$ cat src/rtl/matrix_host.sv
// Host-side driver for the matrix engine nibble protocol: serializes one command
// as 23 nibbles, then collects the 9-word result burst onto a valid/ready port.
module matrix_host #(
  parameter int TIMEOUT = 64,
  parameter int GAP     = 2
) (
  input  logic         CLK,
  input  logic         RESET,
  input  logic         CMD_VALID,
  output logic         CMD_READY,
  input  logic [35:0]  CMD_A,
  input  logic [35:0]  CMD_B,
  input  logic [19:0]  CMD_NUM,
  output logic         IN_VALID,
  output logic [3:0]   IN,
  input  logic         OUT_VALID,
  input  logic [15:0]  OUT,
  output logic         RES_VALID,
  input  logic         RES_READY,
  output logic [143:0] RES,
  output logic         RES_ERR
);

  // state    | meaning
  // ST_IDLE  | ready for a command
  // ST_SEND  | shifting 23 nibbles onto IN
  // ST_WAIT  | waiting for the first OUT_VALID, timeout running
  // ST_RECV  | collecting the remaining result words
  // ST_DONE  | result presented, waiting for RES_READY
  // ST_HOLD  | idle gap before accepting the next command
  typedef enum logic [2:0] {
    ST_IDLE, ST_SEND, ST_WAIT, ST_RECV, ST_DONE, ST_HOLD
  } state_t;

  state_t        state_q, state_d;
  logic [91:0]   shreg_q, shreg_d;
  logic [15:0]   cnt_q, cnt_d;
  logic [143:0]  res_d;
  logic          err_d;

  // One shared down-counter: nibbles left, timeout, words left, or gap cycles.
  always_comb begin
    state_d = state_q;
    shreg_d = shreg_q;
    cnt_d   = cnt_q;
    res_d   = RES;
    err_d   = RES_ERR;
    case (state_q)
      ST_IDLE: begin
        if (CMD_VALID) begin
          shreg_d = {CMD_A, CMD_B, CMD_NUM};
          res_d   = '0;
          err_d   = 1'b0;
          cnt_d   = 16'd22;
          state_d = ST_SEND;
        end
      end
      ST_SEND: begin
        shreg_d = {shreg_q[87:0], 4'h0};
        if (cnt_q == 16'd0) begin
          cnt_d   = 16'(TIMEOUT - 1);
          state_d = ST_WAIT;
        end else begin
          cnt_d = cnt_q - 16'd1;
        end
      end
      ST_WAIT: begin
        if (OUT_VALID) begin
          res_d   = {RES[127:0], OUT};
          cnt_d   = 16'd8;
          state_d = ST_RECV;
        end else if (cnt_q == 16'd0) begin
          err_d   = 1'b1;
          state_d = ST_DONE;
        end else begin
          cnt_d = cnt_q - 16'd1;
        end
      end
      ST_RECV: begin
        if (OUT_VALID) begin
          res_d = {RES[127:0], OUT};
          cnt_d = cnt_q - 16'd1;
          if (cnt_q == 16'd1) state_d = ST_DONE;
        end else begin
          // Short burst: push the partial words up so the first word sits at the top.
          res_d   = RES << {cnt_q[3:0], 4'b0000};
          err_d   = 1'b1;
          state_d = ST_DONE;
        end
      end
      ST_DONE: begin
        if (RES_READY) begin
          if (GAP == 0) begin
            state_d = ST_IDLE;
          end else begin
            cnt_d   = 16'(GAP - 1);
            state_d = ST_HOLD;
          end
        end
      end
      ST_HOLD: begin
        if (cnt_q == 16'd0) state_d = ST_IDLE;
        else                cnt_d   = cnt_q - 16'd1;
      end
      default: state_d = ST_IDLE;
    endcase
  end

  // Outputs are registered from the next-state values so none depend combinationally on inputs.
  always_ff @(posedge CLK or posedge RESET) begin
    if (RESET) begin
      state_q   <= ST_IDLE;
      shreg_q   <= '0;
      cnt_q     <= '0;
      RES       <= '0;
      RES_ERR   <= 1'b0;
      CMD_READY <= 1'b1;
      IN_VALID  <= 1'b0;
      IN        <= 4'h0;
      RES_VALID <= 1'b0;
    end else begin
      state_q   <= state_d;
      shreg_q   <= shreg_d;
      cnt_q     <= cnt_d;
      RES       <= res_d;
      RES_ERR   <= err_d;
      CMD_READY <= (state_d == ST_IDLE);
      IN_VALID  <= (state_d == ST_SEND);
      IN        <= (state_d == ST_SEND) ? shreg_d[91:88] : 4'h0;
      RES_VALID <= (state_d == ST_DONE);
    end
  end

endmodule
$ cat config.mk
export PLATFORM = ihp-sg13g2
export DESIGN_NAME = matrix_host
export DESIGN_NICKNAME = d
export VERILOG_FILES = /design/src/rtl/matrix_host.sv
export SDC_FILE = /design/constraint.sdc
export NUM_CORES = 1
export LEC_CHECK = 0
export BUFFER_PORTS_ARGS = -buffer_cell sg13g2_buf_2
export CAP_MARGIN = 20
export CORE_MARGIN = 18
export CORE_UTILIZATION = 63
export CTS_BUF_LIST = sg13g2_buf_8
export DETAILED_ROUTE_END_ITERATION = 7
export HOLD_SLACK_MARGIN = 0.15
export PLACE_DENSITY = 0.9
export SETUP_SLACK_MARGIN = 0.4
export SYNTH_ARGS = -nofsm -noshare
export SYNTH_HDL_FRONTEND = slang
export SYNTH_SLANG_ARGS = --single-unit
$ cat constraint.sdc
create_clock -name CLK -period 9.4 [get_ports CLK]
set_input_delay 0.47 -clock CLK [delete_from_list [all_inputs] [get_ports CLK]]
set_output_delay 0.47 -clock CLK [all_outputs]
set_load 0.05 [all_outputs]
==> impl_metrics.py, run 1 <==
metrics = {
    "sta": {
        "slew_headroom_pct": 79.11,
        "worst_pin_slew_ns": 0.5238,
        "period_share_pct": 23.95,
        "setup_viol": 0,
        "holdWs_ns": 0.2809,
        "drv_fanout": 0,
        "timing.final.max_slew_violations": 0,
        "fin_setup_tns_ns": 0,
        "layout_min_cycle_time_ns": 2.251,
        "fin_skew_ns": 0.01626,
        "hold_viol": 0,
        "rsz0062_at_grt": "false",
        "fin_ws_ns": 7.149,
        "fmax_ghz": 0.4442,
    },
    "placement": {
        "gp_congestion": 0.6007,
        "placed_cell_area_sq_um": 29380,
        "io_buffers": 264,
        "hpwl_microns": 51920,
        "place_ws_ns": 6.976,
    },
    "worst_setup_path": {
        "r2r_cells": 11,
        "cp_data_required_time_ns": 9.56,
        "crit_fanout": 8,
        "reg2reg_slack_ns": 7.15,
        "cp-start-kind": "flip-flop",
        "critPathArrivalTime_ns": 2.41,
        "reg2reg_to": "RES[129]$_DFFE_PP0P_",
        "critical_path_class": "reg2reg",
        "reg2reg_from": "cnt_q[0]$_DFFE_PP0P_",
        "end_kind": "flip-flop",
    },
    "routing": {
        "dr.pass1.iters": 5,
        "wl_metal4_microns": 5466,
        "final_antenna_net_count": 0,
        "vias": 14560,
        "drc": 0,
        "drt_iter0_drc": 1510,
        "drt-total-wl_microns": 65820,
        "routed-wl-metal3_microns": 27990,
        "vias_per_cell": 7.247,
        "wire_per_inst_microns": 32.76,
        "top_layer_used": "Metal5",
        "wirelength_metal2_microns": 32160,
    },
    "yosys": {
        "syn_avg_cell_area_sq_um": 16.44,
        "synth_cells": 1636,
        "ys_ff_latch": 263,
        "syn_nets": 1749,
        "syn-cell-area_sq_um": 26890,
        "ys_warn_count": 1,
        "synth.distinct_cells": 37,
        "seq_area_frac_synth_pct": 47.93,
    },
    "pwr": {
        "pwr-share-seq_pct": 53.7,
        "pwr_density_cell_nw_per_um2": 115.0,
        "combPwrFrac_pct": 27.2,
        "ir_worst_vdd_v": 0.003703,
        "p_leak_nw": 925.0,
        "power.share.clock_pct": 19.1,
        "internal_power_mw": 2.554,
        "p_sw_uw": 956.8,
        "p_sw_share_pct": 27.25,
    },
    "clocking": {
        "path_clk_slew_ns": 0.03,
        "cts-resized-gates": 0,
        "post-cts-setup-buffers": 0,
        "cts_hold_buf": 0,
        "cts_tree": "built",
        "cts_root_buffer": "buf_8",
        "cts_inserted_buffers": 42,
        "cts_sinks": 263,
        "clock_latency_ns": 0.29,
        "cts_buffer_depth": 3,
        "htreeDepth": 3,
    },
    "layout": {
        "n_antenna_cell": 0,
        "layout.nets": 2116,
        "fillCellCount": 1806,
        "area_delta_synth_final_pct": 13.55,
        "final_core_util_pct": 72.65,
        "post-route-cell-area_sq_um": 30540,
        "drive_above_1_share_pct": 16.18,
    },
    "hold_path": {
        "worstHoldPathCells": 2,
        "hp-class": "reg2reg",
        "whs_endpoint": "shreg_q[64]$_DFFE_PP0P_",
        "hp-start": "shreg_q[60]$_DFFE_PP0P_",
    },
    "floorplanning": {
        "start_util_pct": 63.98,
        "tapCellCount": 0,
        "die-height_microns": 242.6,
        "die_x_microns": 242.6,
        "ios": 265,
        "die_area_sq_um": 58860,
        "coreArea_sq_um": 42030,
        "rows": 54,
    },
    "grt": {
        "grt_antenna_before_repair": 0,
        "grt_max_degree": 9,
        "grt_use_total_pct": 14.29,
        "first_global_vias": 13780,
        "grt_pass1_wl_microns": 99690,
        "grt-ovfl-total": 0,
    },
    "status": {
        "run_status": "finished, final reports clean",
    },
    "flow_run": {
        "cap_violations": 0,
    },
}
[metal layers]
layer | global-route usage (%) | vias to the layer above
Metal2 | 36.18 | 6798
Metal3 | 21.58 | 951
Metal5 | 0 | -
Metal1 | - | 6781
Metal4 | 1.049 | 29
[cell usage after synthesis (all sizes together)]
| library cell | n | share of area [%] |
|---|---|---|
| or4 | 2 | 0.11 |
| and2 | 14 | 0.48 |
| nand4 | 1 | 0.040 |
| nor2 | 68 | 1.9 |
| a21o | 24 | 1.1 |
| nand2 | 328 | 8.9 |
| nand2b | 10 | 0.34 |
| dfrbpq | 263 | 48 |
| a21oi | 63 | 2.1 |
| a22oi | 250 | 10 |
| or2 | 5 | 0.17 |
| xor2 | 2 | 0.11 |
| mux4 | 15 | 2.1 |
| o21ai | 133 | 4.5 |
| and3 | 1 | 0.047 |
| or3 | 1 | 0.047 |
| nor3 | 13 | 0.47 |
| nor4 | 6 | 0.36 |
| xnor2 | 3 | 0.16 |
| mux2 | 140 | 9.4 |
| a221oi | 30 | 1.6 |
| nor2b | 7 | 0.25 |
| inv | 84 | 1.7 |
| buf | 166 | 5.8 |
| nand3 | 7 | 0.24 |
[placed cells by master (no fill, tap or decap), types with 5 or more instances in the layout]
master,count
nand3_1,7
nand2b_1,10
nor3_1,12
or2_1,5
buf_1,225
dfrbpq_1,263
a221oi_1,30
inv_1,83
a21oi_1,62
nand2_1,327
a21o_1,24
buf_2,264
a22oi_1,250
mux4_1,15
and2_1,13
nor2b_1,6
o21ai_1,133
mux2_1,140
nor2_1,66
buf_8,49
[state kept, by name (all words and copies together) (netlist names)]
name	count
RES	144
shreg_q	92
cnt_q	16
IN	4
state_q	3
CMD_READY	1
IN_VALID	1
RES_ERR	1
RES_VALID	1
[how the worst max path moves through the flow]
stage | slack (ns) | end | start | depth (start not counted)
global route | 6.96 | RES[129]$_DFFE_PP0P_ | cnt_q[0]$_DFFE_PP0P_ | 11
CTS | 7.20 | RES[129]$_DFFE_PP0P_ | cnt_q[0]$_DFFE_PP0P_ | 11
detailed placement | 6.98 | shreg_q[74]$_DFFE_PP0P_ | RESET | 9
global placement | 7.05 | shreg_q[73]$_DFFE_PP0P_ | RESET | 9
finish | 7.15 | RES[129]$_DFFE_PP0P_ | cnt_q[0]$_DFFE_PP0P_ | 11
floorplan | 4.28 | CMD_READY$_DFF_PP1_ | RESET | 1
[worst max-delay path: stages (launching register included)]
cell	delay (ns)
dfrbpq_1	0.28
buf_1	0.22
buf_1	0.25
buf_1	0.21
buf_1	0.21
buf_1	0.26
mux2_1	0.23
mux2_1	0.14
nand2_1	0.06
a21oi_1	0.11
a221oi_1	0.11
inv_1	0.06
[area by class of cell]
| class | instances | area [sq um] | area share, % |
|---|---|---|---|
| multi-input combinational | 1123 | 12000 | 39.29 |
| inverter | 84 | 464.5 | 1.521 |
| clock inverter | 1 | 5.443 | 0.01783 |
| clock buffer | 49 | 1156 | 3.785 |
| sequential | 263 | 12880 | 42.19 |
| timing repair buffer | 489 | 4028 | 13.19 |
[per-stage QoR]
stage / cells / total power [mW]
2_1_floorplan: 1636 / 2.621
3_3_place_gp: 1959 / 2.785
3_5_place_dp: 1959 / 2.826
4_1_cts: 2009 / 3.485
5_1_grt: 2009 / 3.621
6_report: 2009 / 3.511
[power by group through the flow]
stage | combinational, mW | clock [mW] | sequential [mW]
6_report | 0.954 | 0.670 | 1.89
5_1_grt | 1.01 | 0.710 | 1.90
4_1_cts | 0.934 | 0.667 | 1.88
3_5_place_dp | 0.927 | 0 | 1.90
3_3_place_gp | 0.895 | 0 | 1.89
2_1_floorplan | 0.677 | 0 | 1.94
[logic make-up (layout without fill, tap and decap cells)]
group | Yosys count | after routing | share of synthesized area, %
mux | 155 | 155 | 11.57
compound gates | 500 | 500 | 19.48
flops | 263 | 263 | 47.93
buf+inv | 250 | 623 | 7.478
xor+xnor | 5 | 5 | 0.2700
simple gates | 463 | 463 | 13.28
Power figures use the tool's default switching activity.
==> run 2, diff against run 1 <==
Settings changed: ABC_AREA from default to 1, CORE_UTILIZATION 63 to 53, PLACE_DENSITY 0.9 to 0.79.
Clock period 9.4 ns to 2 ns, I/O delays scaled along.
==> run 2 against run 1 <==
Compared with the run above:
- area after synthesis rose by 7.0%
- die area rose by 23%
- hold slack got worse by 0.071 ns
- critical endpoint is now RES[37]$_DFFE_PP0P_
- clock skew fell by 0.0021 ns
- sequential power rose to 6.3 times the previous value
- design area rose by 14%
==> impl_metrics.py, run 2 <==
metrics = {
    "sta": {
        "fmax_ghz": 0.6459,
        "holdWs_ns": 0.2097,
        "setup_viol": 0,
        "fin_setup_tns_ns": 0,
        "slew_headroom_pct": 84.03,
        "fin_skew_ns": 0.01413,
        "period_share_pct": 77.41,
        "drv_fanout": 0,
        "timing.final.max_slew_violations": 0,
        "rsz0062_at_grt": "true",
        "layout_min_cycle_time_ns": 1.548,
        "worst_pin_slew_ns": 0.4004,
        "hold_viol": 0,
    },
    "status": {
        "run_status": "finished, final reports clean",
    },
    "clocking": {
        "cts_sinks": 263,
        "cts_root_buffer": "buf_8",
        "cts_tree": "built",
        "cts_buffer_depth": 3,
        "cts_inserted_buffers": 43,
        "path_clk_slew_ns": 0.03,
        "clock_latency_ns": 0.29,
        "htreeDepth": 3,
    },
    "yosys": {
        "synth_top_cell_area_share_pct": 44.79,
        "synth.most_common_cell": "nand2_1",
        "synthXorXnorAreaFrac_pct": 0.1514,
        "ys_ff_latch": 263,
        "ys_warn_count": 1,
        "yosys.area.top_type": "dfrbpq_1",
        "yosys.area_share.simple_pct": 26.57,
        "synth_cells": 2123,
        "syn_nets": 2236,
        "synth_compound_area_share_pct": 18.94,
        "yosys-mux-area-fraction_pct": 0.06308,
        "syn-cell-area_sq_um": 28770,
        "synth_area_leaders": "dfrbpq_1, nand2_1, a22oi_1",
        "synth.distinct_cells": 28,
        "seq_area_frac_synth_pct": 44.79,
        "synth_comb_area_leader": "simple AND/OR/NAND/NOR gates",
        "synth-main-ff-cell": "dfrbpq_1",
        "synth_common_cells": "nand2_1, dfrbpq_1, a21oi_1, a22oi_1, inv_1",
        "syn_avg_cell_area_sq_um": 13.55,
    },
    "routing": {
        "drt-total-wl_microns": 85820,
        "drt_iter0_drc": 1935,
        "final_antenna_net_count": 0,
        "vias": 18540,
        "vias_per_cell": 6.909,
        "drc": 0,
        "dr.pass1.iters": 5,
        "wire_per_inst_microns": 31.98,
    },
    "layout": {
        "final_cell_mix": "nand2_1, buf_2, dfrbpq_1, buf_1, a21oi_1",
        "regMostFlops": "RES",
        "post-route-cell-area_sq_um": 34780,
        "final_common_cell": "nand2_1",
        "n_antenna_cell": 0,
        "drive_above_1_share_pct": 16.06,
        "reg_top3": "RES (144), shreg_q (92), cnt_q (16)",
        "layout.nets": 2789,
        "area_delta_synth_final_pct": 20.87,
        "largest_reg_flops": 144,
        "fillCellCount": 2699,
    },
    "grt": {
        "grt_antenna_before_repair": 0,
        "grt-ovfl-total": 0,
        "first_global_vias": 17310,
        "grt_use_total_pct": 15.04,
        "grt_max_degree": 9,
        "grt_pass1_wl_microns": 127700,
    },
    "placement": {
        "hpwl_microns": 62600,
        "placed_cell_area_sq_um": 31520,
        "io_buffers": 264,
        "gp_congestion": 0.5993,
    },
    "worst_setup_path": {
        "critPathArrivalTime_ns": 1.70,
        "end_kind": "flip-flop",
        "reg2reg_from": "state_q[2]$_DFF_PP0_",
        "reg2reg_slack_ns": 0.45,
        "crit_fanout": 8,
        "r2r_cells": 9,
        "cp-start-kind": "flip-flop",
        "reg2reg_to": "RES[37]$_DFFE_PP0P_",
        "critical_path_class": "reg2reg",
        "cp_data_required_time_ns": 2.15,
    },
    "floorplanning": {
        "tapCellCount": 0,
        "die_x_microns": 269,
        "ios": 265,
        "die_area_sq_um": 72360,
        "die-height_microns": 269,
        "coreArea_sq_um": 53570,
        "rows": 61,
        "start_util_pct": 53.71,
    },
    "hold_path": {
        "hp-start": "OUT_VALID",
        "whs_endpoint": "RES[132]$_DFFE_PP0P_",
        "hp-class": "in2reg",
        "worstHoldPathCells": 6,
    },
    "pwr": {
        "pwr_density_cell_nw_per_um2": 854.1,
        "p_leak_nw": 1400,
        "ir_worst_vdd_v": 0.03835,
    },
    "flow_run": {
        "cap_violations": 0,
    },
}
[run 2: cell type report]
cell class	count	area, sq um	area share (%)
clock inverter	3	30.84	0.08869
inverter	148	865.5	2.489
sequential	263	12890	37.06
timing repair buffer	680	6641	19.09
clock buffer	49	1156	3.323
multi-input combinational	1540	13200	37.95
[run 2: routing by layer]
metal	vias up	track usage, %	wire length (microns)
Metal5	-	0	276
Metal4	52	2.838	11180
Metal3	1477	20.86	33840
Metal2	8565	38.72	40520
Metal1	8443	-	-
[run 2: per-stage QoR]
stage / cells / utilization (%) / power [mW] / setup WS (ns)
after floorplan: 2123 / - / 21.45 / 0.5384
after global placement: 2503 / 58.82 / 25.10 / 0.3745
after detailed placement: 2505 / 58.85 / 25.48 / 0.1382
after CTS: 2671 / 64.55 / 28.93 / 0.3963
after global routing: 2683 / 64.92 / 31.19 / 0.3486
final: 2683 / 64.92 / 29.70 / 0.4517
[run 2: cells by family after synthesis]
family	Yosys count
AOI/OAI and AO/OA	561
xor gates and xnor gates	3
buffers and inverters	320
DFF	263
muxes	1
and+or+nand+nor	975
[run 2: repair_timing]
action | CTS | global route
setup buffers | 5 | 12
endpoints found under the setup margin | 123 | 183
endpoints found under the hold margin | 113 | 0
hold buffers | 109 | 0
pin swaps | 2 | 3
gates resized for setup | 14 | 52
[run 2: critical path, cell delays in order (launching register included)]
cell	delay [ns]
dfrbpq_2	0.23
inv_4	0.05
nand2_2	0.08
a21oi_1	0.13
buf_2	0.19
buf_1	0.20
buf_2	0.18
buf_1	0.17
a21oi_1	0.10
a22oi_1	0.08
[run 2: worst max-delay path by stage]
| stage | slack (ns) | from | to |
|---|---|---|---|
| after detailed placement | 0.14 | state_q[0]$_DFF_PP0_ | shreg_q[37]$_DFFE_PP0P_ |
| final | 0.45 | state_q[2]$_DFF_PP0_ | RES[37]$_DFFE_PP0P_ |
| after global routing | 0.35 | cnt_q[1]$_DFFE_PP0P_ | RES[103]$_DFFE_PP0P_ |
| after CTS | 0.40 | cnt_q[1]$_DFFE_PP0P_ | RES[103]$_DFFE_PP0P_ |
| after floorplan | 0.54 | RESET | CMD_READY$_DFF_PP1_ |
| after global placement | 0.37 | state_q[1]$_DFF_PP0_ | RES[127]$_DFFE_PP0P_ |
[run 2: power by group]
part | internal, mW | switching [mW]
Combinational | 4.57 | 9.88
Clock | 1.82 | 1.45
Sequential | 10.5 | 1.50
==> run 3, diff against run 2 <==
Settings changed: ABC_AREA 1 to 0, CORE_UTILIZATION 53 to 58, PLACE_DENSITY 0.79 to 0.83.
Clock period 2 ns to 1.6 ns, I/O delays scaled along.
==> run 3 against run 2 <==
Compared with the run above:
- hold slack gained 0.034 ns
- highest routed layer unchanged
- cell count shrank 14%
- global-route usage is 1.5 points higher
- critical endpoint is now RES[99]$_DFFE_PP0P_
- clock skew grew 0.016 ns
==> impl_metrics.py, run 3 (synthesis results as in run 1) <==
metrics = {
    "worst_setup_path": {
        "crit_fanout": 7,
        "reg2reg_slack_ns": 0.02,
        "critical_path_class": "reg2reg",
        "cp_data_required_time_ns": 1.68,
        "cp-start-kind": "flip-flop",
        "max_stage_delay_ns": 0.35,
        "end_kind": "flip-flop",
        "critPathArrivalTime_ns": 1.66,
        "cp_cell_sequence": "buf_8 > buf_16 > nor2_2 > buf_8 > buf_1 > a22oi_1 > o21ai_1 > a22oi_1 > o21ai_1",
        "slowest_stage": "o21ai_1",
    },
    "grt": {
        "grt_pass1_wl_microns": 120600,
        "first_global_vias": 15590,
        "grt_max_degree": 9,
        "grt-ovfl-total": 0,
        "grt_use_total_pct": 16.55,
        "grt_antenna_before_repair": 0,
    },
    "routing": {
        "vias_per_cell": 8.066,
        "wl_metal4_microns": 19640,
        "drt_iter0_drc": 2859,
        "vias": 18600,
        "routed-wl-metal3_microns": 36930,
        "wire_per_inst_microns": 43.36,
        "final_antenna_net_count": 0,
        "dr.pass1.iters": 5,
        "top_layer_used": "Metal5",
        "drc": 0,
        "drt-total-wl_microns": 99990,
        "wirelength_metal2_microns": 42750,
    },
    "placement": {
        "hpwl_microns": 54150,
        "io_buffers": 264,
        "gp_congestion": 0.6018,
    },
    "layout": {
        "fillCellCount": 1356,
        "n_antenna_cell": 0,
        "regMostFlops": "RES",
        "final_common_cell": "buf_2",
        "reg_top3": "RES (144), shreg_q (92), cnt_q (16)",
        "largest_reg_flops": 144,
        "area_delta_synth_final_pct": 36.98,
        "final_cell_mix": "buf_2, nand2_1, dfrbpq_1, a22oi_1, buf_1",
        "final_core_util_pct": 80.93,
        "drive_above_1_share_pct": 30.10,
        "layout.nets": 2412,
    },
    "floorplanning": {
        "die_area_sq_um": 63170,
        "tapCellCount": 0,
        "die_x_microns": 251.3,
        "rows": 56,
        "ios": 265,
        "coreArea_sq_um": 45520,
        "start_util_pct": 59.08,
        "die-height_microns": 251.3,
    },
    "sta": {
        "holdWs_ns": 0.2436,
        "setup_viol": 0,
        "period_share_pct": 98.81,
        "timing.final.max_slew_violations": 0,
        "slew_headroom_pct": 83.87,
        "layout_min_cycle_time_ns": 1.581,
        "rsz0062_at_grt": "true",
        "fmax_ghz": 0.6325,
        "fin_skew_ns": 0.02994,
        "worst_pin_slew_ns": 0.4044,
        "drv_fanout": 0,
        "hold_viol": 0,
        "fin_setup_tns_ns": 0,
    },
    "pwr": {
        "ir_worst_vdd_v": 0.02621,
        "pwr_density_cell_nw_per_um2": 655.2,
        "p_leak_nw": 953.9,
    },
    "clocking": {
        "clock_latency_ns": 0.31,
        "htreeDepth": 3,
        "cts_sinks": 263,
        "cts_buffer_depth": 3,
        "path_clk_slew_ns": 0.05,
        "cts_root_buffer": "buf_8",
        "cts_inserted_buffers": 43,
        "cts_tree": "built",
    },
    "status": {
        "run_status": "finished, final reports clean",
    },
    "flow_run": {
        "cap_violations": 0,
    },
    "hold_path": {
        "hp-class": "in2reg",
    },
}
[run 3: cell count changes in the layout (fill, tap and decap cells not counted), moves of 51 or more]
cell | before | now
inv_1 | 136 | 80
nor2_1 | 132 | 24
nand3_1 | 116 | 7
a22oi_1 | 199 | 250
a21oi_1 | 224 | 26
buf_8 | 55 | 122
nand2_1 | 584 | 306
mux2_1 | 1 | 137
[run 3: final timing paths]
| path | end | cells after the start | startpoint |
|---|---|---|---|
| setup / recovery | RES[99]$_DFFE_PP0P_ | 9 | cnt_q[0]$_DFFE_PP0P_ |
| hold / removal | cnt_q[4]$_DFFE_PP0P_ | 5 | RES_READY |
| setup reg to reg | RES[99]$_DFFE_PP0P_ | 9 | cnt_q[0]$_DFFE_PP0P_ |
| hold reg to reg | shreg_q[58]$_DFFE_PP0P_ | 2 | shreg_q[54]$_DFFE_PP0P_ |
| max in group asynchronous | RES[22]$_DFFE_PP0P_ | 5 | RESET |
| min in group asynchronous | RES[131]$_DFFE_PP0P_ | 3 | RESET |
[run 3: report_power, final]
part / total, mW / internal [mW] / switching, mW
logic: 8.66 / 4.22 / 4.45
registers: 11.2 / 10.4 / 0.812
clock network: 4.23 / 2.28 / 1.95
[run 3: per-layer routing]
layer	up-vias	track usage (%)
Metal4	119	3.633
Metal1	7368	-
Metal3	2400	22.46
Metal5	-	0
Metal2	8714	42.63
[run 3: worst max-delay path: cells and delay by family, from the launching register on]
kind | cells | cell delay (ns)
compound gates | 4 | 0.64
buf+inv | 4 | 0.37
flops | 1 | 0.24
simple gates | 1 | 0.10
[run 3: layout make-up]
cell class	count	area [sq um]	share of cell area, %
inverters	84	480.8	1.305
multi-input cells	1123	12550	34.06
repair buffers	784	9718	26.38
flip-flops and latches	263	12900	35.03
clock buffers	49	1156	3.137
clock inverters	3	30.84	0.08373
[run 3: stage by stage]
step	setup slack [ns]	power, mW	instances	area, sq um
floorplan	0.3799	15.34	1636	27040
global placement	0.1800	16.72	2020	30170
detailed placement	0.1228	16.89	2020	30170
CTS	0.3272	21.69	2231	34600
global route	0.01583	24.55	2306	36840
finish	0.01905	24.14	2306	36840
[run 3: timing repair]
item / in CTS / in global routing
setup endpoints to repair: 250 / 247
setup buffers: 50 / 75
endpoints found under the hold margin: 116 / 0
gates resized for setup: 228 / 251
hold buffers: 109 / 0
pin swaps: 51 / 143
